## src/rtl/fp_addsub_pkg.sv

```systemverilog
// fp_addsub_pkg: shared widths, op encoding and response record for the FP add/sub arbiter
package fp_addsub_pkg;

    localparam int NUM_REQ_DEF = 4;
    localparam int WIDTH_DEF   = 32;

    function automatic int id_w(input int n);
        return (n > 1) ? $clog2(n) : 1;
    endfunction

    function automatic int fmt_w(input int exp_bits, input int mant_bits);
        return 1 + exp_bits + mant_bits;
    endfunction

    localparam int ID_W = id_w(NUM_REQ_DEF);

    typedef enum logic {OP_ADD = 1'b0, OP_SUB = 1'b1} op_e;

    typedef struct packed {
        logic [ID_W-1:0]      id;
        logic [WIDTH_DEF-1:0] result;
    } rsp_t;

endpackage

```

## src/rtl/fp_addsub_rsp_fifo.sv

```systemverilog
// fp_addsub_rsp_fifo: show-ahead response FIFO with occupancy count
module fp_addsub_rsp_fifo #(
    parameter int DEPTH = 5,
    parameter int WIDTH = 34
) (
    input  logic                       clk,
    input  logic                       rst_n,
    input  logic                       wr_en,
    input  logic [WIDTH-1:0]           wr_data,
    input  logic                       rd_en,
    output logic                       rd_valid,
    output logic [WIDTH-1:0]           rd_data,
    output logic [$clog2(DEPTH+1)-1:0] occ
);

    localparam int PW = (DEPTH > 1) ? $clog2(DEPTH) : 1;
    localparam int OW = $clog2(DEPTH + 1);

    logic [WIDTH-1:0] mem [DEPTH];
    logic [PW-1:0]    wr_ptr, rd_ptr;
    logic             do_rd;

    assign rd_valid = occ != '0;
    assign rd_data  = rd_valid ? mem[rd_ptr] : '0;
    assign do_rd    = rd_en & rd_valid;

    // pointers wrap at DEPTH; the occupancy count tells full from empty
    always_ff @(posedge clk) begin
        if (!rst_n) begin
            wr_ptr <= '0;
            rd_ptr <= '0;
            occ    <= '0;
        end else begin
            if (wr_en) wr_ptr <= (wr_ptr == PW'(DEPTH - 1)) ? '0 : wr_ptr + 1'b1;
            if (do_rd) rd_ptr <= (rd_ptr == PW'(DEPTH - 1)) ? '0 : rd_ptr + 1'b1;
            occ <= occ + OW'(wr_en) - OW'(do_rd);
        end
    end

    // storage is not reset; the head is masked to zero while empty
    always_ff @(posedge clk) begin
        if (wr_en) mem[wr_ptr] <= wr_data;
    end

endmodule

```

## src/rtl/fp_addsub_arbiter.sv

```systemverilog
// fp_addsub_arbiter: round-robin sharing of one fixed-latency FP32 add/sub core with credit-limited in-order responses
module fp_addsub_arbiter
    import fp_addsub_pkg::*;
#(
    parameter int WIDTH     = 32,
    parameter int EXP_BITS  = 8,
    parameter int MANT_BITS = 23,
    parameter int NUM_REQ   = 4,
    parameter int LAT       = 3,
    parameter int RSP_DEPTH = LAT + 2
) (
    input  logic                       clk,
    input  logic                       rst_n,
    input  logic [NUM_REQ-1:0]         req_valid,
    output logic [NUM_REQ-1:0]         req_ready,
    input  logic [NUM_REQ*WIDTH-1:0]   req_a,
    input  logic [NUM_REQ*WIDTH-1:0]   req_b,
    input  logic [NUM_REQ-1:0]         req_op,
    output logic                       core_valid,
    output logic [WIDTH-1:0]           core_a,
    output logic [WIDTH-1:0]           core_b,
    output logic                       core_op,
    input  logic [WIDTH-1:0]           core_result,
    output logic                       rsp_valid,
    input  logic                       rsp_ready,
    output logic [$clog2(NUM_REQ)-1:0] rsp_id,
    output logic [WIDTH-1:0]           rsp_result,
    output logic                       busy
);

    localparam int IW    = id_w(NUM_REQ);
    localparam int CW    = $clog2(RSP_DEPTH + 1);
    localparam int DW    = IW + WIDTH;
    localparam int FMT_W = fmt_w(EXP_BITS, MANT_BITS);

    logic [WIDTH-1:0] a_arr [NUM_REQ];
    logic [WIDTH-1:0] b_arr [NUM_REQ];
    logic [IW-1:0]    rr_ptr, gnt_id, iss_id;
    logic             gnt_any, credit_ok, pop;
    logic [CW-1:0]    cnt, fifo_occ;
    op_e              iss_op;
    logic [LAT-1:0]   sr_v;
    logic [IW-1:0]    sr_id [LAT];
    logic [DW-1:0]    fifo_rd;

    for (genvar g = 0; g < NUM_REQ; g++) begin : g_unpack
        assign a_arr[g] = req_a[g*WIDTH +: WIDTH];
        assign b_arr[g] = req_b[g*WIDTH +: WIDTH];
    end

    assign pop       = rsp_valid & rsp_ready;
    assign credit_ok = (cnt < CW'(RSP_DEPTH)) | pop;
    assign req_ready = gnt_any ? ({{(NUM_REQ-1){1'b0}}, 1'b1} << gnt_id) : '0;
    assign core_op   = iss_op;
    assign busy      = cnt != '0;

    // round-robin search from rr_ptr with wrap; the nearest valid requester wins
    always_comb begin
        int idx;
        logic [IW-1:0] cand;
        idx     = 0;
        cand    = '0;
        gnt_any = 1'b0;
        gnt_id  = '0;
        for (int k = NUM_REQ - 1; k >= 0; k--) begin
            idx  = int'(rr_ptr) + k;
            idx  = (idx >= NUM_REQ) ? idx - NUM_REQ : idx;
            cand = IW'(idx);
            if (req_valid[cand]) begin
                gnt_any = 1'b1;
                gnt_id  = cand;
            end
        end
        gnt_any = gnt_any & credit_ok & rst_n;
    end

    // pointer moves past the winner; credits count every op from grant until pop
    always_ff @(posedge clk) begin
        if (!rst_n) begin
            rr_ptr <= '0;
            cnt    <= '0;
        end else begin
            if (gnt_any) rr_ptr <= (gnt_id == IW'(NUM_REQ - 1)) ? '0 : gnt_id + 1'b1;
            cnt <= cnt + CW'(gnt_any) - CW'(pop);
        end
    end

    // issue register drives the core one cycle after the grant
    always_ff @(posedge clk) begin
        if (!rst_n) begin
            core_valid <= 1'b0;
            core_a     <= '0;
            core_b     <= '0;
            iss_op     <= OP_ADD;
            iss_id     <= '0;
        end else begin
            core_valid <= gnt_any;
            if (gnt_any) begin
                core_a <= a_arr[gnt_id];
                core_b <= b_arr[gnt_id];
                iss_op <= op_e'(req_op[gnt_id]);
                iss_id <= gnt_id;
            end
        end
    end

    // requester ID travels beside the core so it lines up with core_result
    always_ff @(posedge clk) begin
        if (!rst_n) begin
            sr_v <= '0;
            for (int j = 0; j < LAT; j++) sr_id[j] <= '0;
        end else begin
            sr_v[0]  <= core_valid;
            sr_id[0] <= iss_id;
            for (int j = 1; j < LAT; j++) begin
                sr_v[j]  <= sr_v[j-1];
                sr_id[j] <= sr_id[j-1];
            end
        end
    end

    fp_addsub_rsp_fifo #(
        .DEPTH (RSP_DEPTH),
        .WIDTH (DW)
    ) u_rsp_fifo (
        .clk      (clk),
        .rst_n    (rst_n),
        .wr_en    (sr_v[LAT-1]),
        .wr_data  ({sr_id[LAT-1], core_result}),
        .rd_en    (pop),
        .rd_valid (rsp_valid),
        .rd_data  (fifo_rd),
        .occ      (fifo_occ)
    );

    assign {rsp_id, rsp_result} = fifo_rd;

    // the FIFO only ever holds slots already reserved by the credit count
    always_comb begin
        assert (FMT_W == WIDTH && (!rst_n || fifo_occ <= cnt));
    end

endmodule

```

## config.mk

```make
export PLATFORM = asap7
export DESIGN_NAME = fp_addsub_arbiter
export DESIGN_NICKNAME = d
export VERILOG_FILES = /design/src/rtl/fp_addsub_pkg.sv /design/src/rtl/fp_addsub_rsp_fifo.sv /design/src/rtl/fp_addsub_arbiter.sv
export SDC_FILE = /design/constraint.sdc
export NUM_CORES = 1
export LEC_CHECK = 0
export ABC_AREA = 1
export BUFFER_PORTS_ARGS = -buffer_cell BUFx4_ASAP7_75t_R
export CAP_MARGIN = 20
export CORE_AREA = 1 1 25.7 23.5
export CORNER = TC
export CTS_CLUSTER_DIAMETER = 50
export DETAILED_ROUTE_END_ITERATION = 7
export DIE_AREA = 0 0 26.7 24.5
export GPL_TIMING_DRIVEN = 0
export SLEW_MARGIN = 5
export SYNTH_ARGS = -nofsm -noshare
export SYNTH_HDL_FRONTEND = slang
export SYNTH_SLANG_ARGS = --single-unit
```

## constraint.sdc

```tcl
# times in ps, capacitances in fF
create_clock -name clk -period 980 [get_ports clk]
set_clock_uncertainty 5 [all_clocks]
set_input_delay 245 -clock clk [delete_from_list [all_inputs] [get_ports clk]]
set_output_delay 245 -clock clk [all_outputs]
set_load 1 [all_outputs]
```

==> impl_metrics.tcl <==
set metrics [dict create \
    antenna_cells 0 \
    cts_tree "built" \
    tightest_slew_ps 110.0 \
    setup_tns_ps 0 \
    ff2ff_setup_slack_ps 560 \
    worstHoldStart "sr_id[0][0]$_SDFF_PN0_" \
    finish.utilization_pct 49.26 \
    drive_above_1_share_pct 32.94 \
    end_kind "output port" \
    gp_congestion 0.5833 \
    synth_warnings 2 \
    grt_usage_pct 11.45 \
    yosysSeqAreaShare_pct 35.37 \
    clock-sinks 264 \
    vdd_ir_drop_max_mv 1.950 \
    r2r_cells 13 \
    grt_max_degree 24 \
    postCtsHoldBufs 0 \
    synth_area_leader_cell "DFFHQNx1" \
    hold_class "register to register" \
    rsz0062_at_grt "no" \
    ant_nets 0 \
    grt.overflow.total 0 \
    drtIter0Drc 208 \
    synth.cell_area_um2 217.7 \
    grt_pass1_vias 16470 \
    htree_num_levels 1 \
    syn_avg_cell_area_um2 0.1189 \
    final_cell_mix "BUFx4, AO21x1, DFFHQNx1" \
    layout_commonest_cell "BUFx4" \
    coreArea_um2 551.8 \
    regToRegStartpoint "rr_ptr[0]$_SDFFE_PN0P_" \
    rows 83 \
    start_util_pct 39.44 \
    placed_area_um2 263.7 \
    hold-path-endpoint "sr_id[0][2]$_SDFF_PN0_" \
    io_buffer_count 404 \
    power_leakage_nw 248.0 \
    clk_latency_ps 86 \
    routedWlPerCell_um 2.570 \
    die-width_um 26.70 \
    ys_seq_elements 264 \
    synth-async-reset-ratio_pct 0 \
    path_max_fanout 10 \
    pin_count 405 \
    cts_buffer_depth 3 \
    final.period_utilization_pct 86.22 \
    relSlewSlack_pct 65.61 \
    via_per_inst 6.952 \
    clk_pin_slew_worst_paths_ps 17 \
    yosysUniqueCellTypes 26 \
    synth_flop_cell "DFFHQNx1" \
    fp.dieH_um 24.50 \
    reg2reg_to "core_b[22]$_SDFFE_PN0P_" \
    cp-start-kind "primary input" \
    drv_cap 0 \
    dieArea_um2 654.2 \
    crit_start "req_valid[2]" \
    hold_depth 1 \
    cts.repair_timing.setup_buffer_count 0 \
    whs_ps 36.68 \
    synth_top_area_share_pct 35.37 \
    slew_violations 0 \
    routed_wl_um 6248 \
    status "finished, final reports clean" \
    firstDrtPassIters 4 \
    num_vias 16900 \
    cp.required_ps 730 \
    hold_violations 0 \
    hpwl_um 4977 \
    syn_nets 2132 \
    ctsResizeCount 0 \
    critical_path_arrival_ps 595 \
    cts_buffers 17 \
    syn_to_final_growth_pct 24.89 \
    grt_pass1_wl_um 9309 \
    crit_type "primary input to output port" \
    pwr_density_cell_mw_per_mm2 6895 \
    synth_cells 1831 \
    fin_crit_ps 844.9 \
    nets 2555 \
    final-setup-viol-count 0 \
    final_area_um2 271.8 \
    drc 0 \
    max_freq_ghz 1.184 \
    synthTopCellsByArea "DFFHQNx1, AO21x1, NOR2x1, OAI21x1, NAND2x1" \
    cts_root_buf "BUFx8" \
]
-- critical path: stages --
cell	delay (ps)
BUFx4	25
INVx1	16
NAND2x1	12
NAND2x1	20
NOR2x1	21
NOR2x1	16
NAND2x1	14
AOI21x1	46
NOR2x2	48
BUFx2	55
NAND2x1	31
INVx1	12
BUFx4	28
-- flip-flops by register name (all words and copies together), names as in the netlist, named ones only --
name,flops
u_rsp_fifo.mem,170
core_a,32
core_b,32
sr_id,6
cnt,3
sr_v,3
u_rsp_fifo.occ,3
u_rsp_fifo.rd_ptr,3
u_rsp_fifo.wr_ptr,3
iss_id,2
rr_ptr,2
core_op,1
core_valid,1
-- worst max-delay path by stage --
stage                    to  slack [ps]  depth (start not counted)
2_1_floorplan  req_ready[2]         240                         12
3_3_place_gp   req_ready[2]         134                         13
3_5_place_dp   req_ready[2]         133                         13
4_1_cts        req_ready[2]         132                         13
5_1_grt        req_ready[2]         121                         13
6_report       req_ready[2]         135                         13
-- cell usage after synthesis, types with 3 or more instances --
master / instances
XOR2x2: 5
OA21x2: 76
NOR2x1: 226
NOR2x2: 6
BUFx4f: 6
OR3x1: 26
AO21x1: 308
NAND2x2: 3
BUFx2: 112
AND3x1: 29
AOI21x1: 128
BUFx3: 15
OAI21x1: 145
NAND2x1: 175
DFFHQNx1: 264
INVx1: 180
AND2x2: 81
NAND3x1: 34
-- kinds of logic after synthesis --
family,synth area share (%)
DFF,35.37
and+or+nand+nor,24.74
AOI/OAI and AO/OA,30.75
xor gates and xnor gates,0.5158
adders and majority gates,0.1876
buffers and inverters,8.447
-- stage by stage --
stage	total power [mW]	worst slack, ps	std cells
final	1.874	135.1	2431
after floorplan	1.339	240.3	1831
after global placement	1.597	134.1	2401
after CTS	1.885	131.6	2431
after detailed placement	1.602	133.0	2401
after global routing	1.946	121.0	2431
-- layer usage --
layer,global-route usage (%),routed length (um)
M2,24.26,2254
M3,20.88,2697
M4,7.451,908
M5,4.002,388
M6,0,0
M7,0,0
-- cell type report --
class,count,area [um^2]
fill,2926,280.0
multi-input combinational,1250,122.3
sequential,264,76.98
timing repair buffer,404,41.23
buffer,134,10.32
inverter,183,8.063
clock buffer,28,7.611
tap,166,4.841
clock inverter,2,0.4957
-- power breakdown --
group,switching (mW),internal (mW),total (mW)
combinational,0.585,0.496,1.08
sequential,0.0448,0.461,0.506
clock,0.121,0.166,0.288
Power figures use the tool's default switching activity.
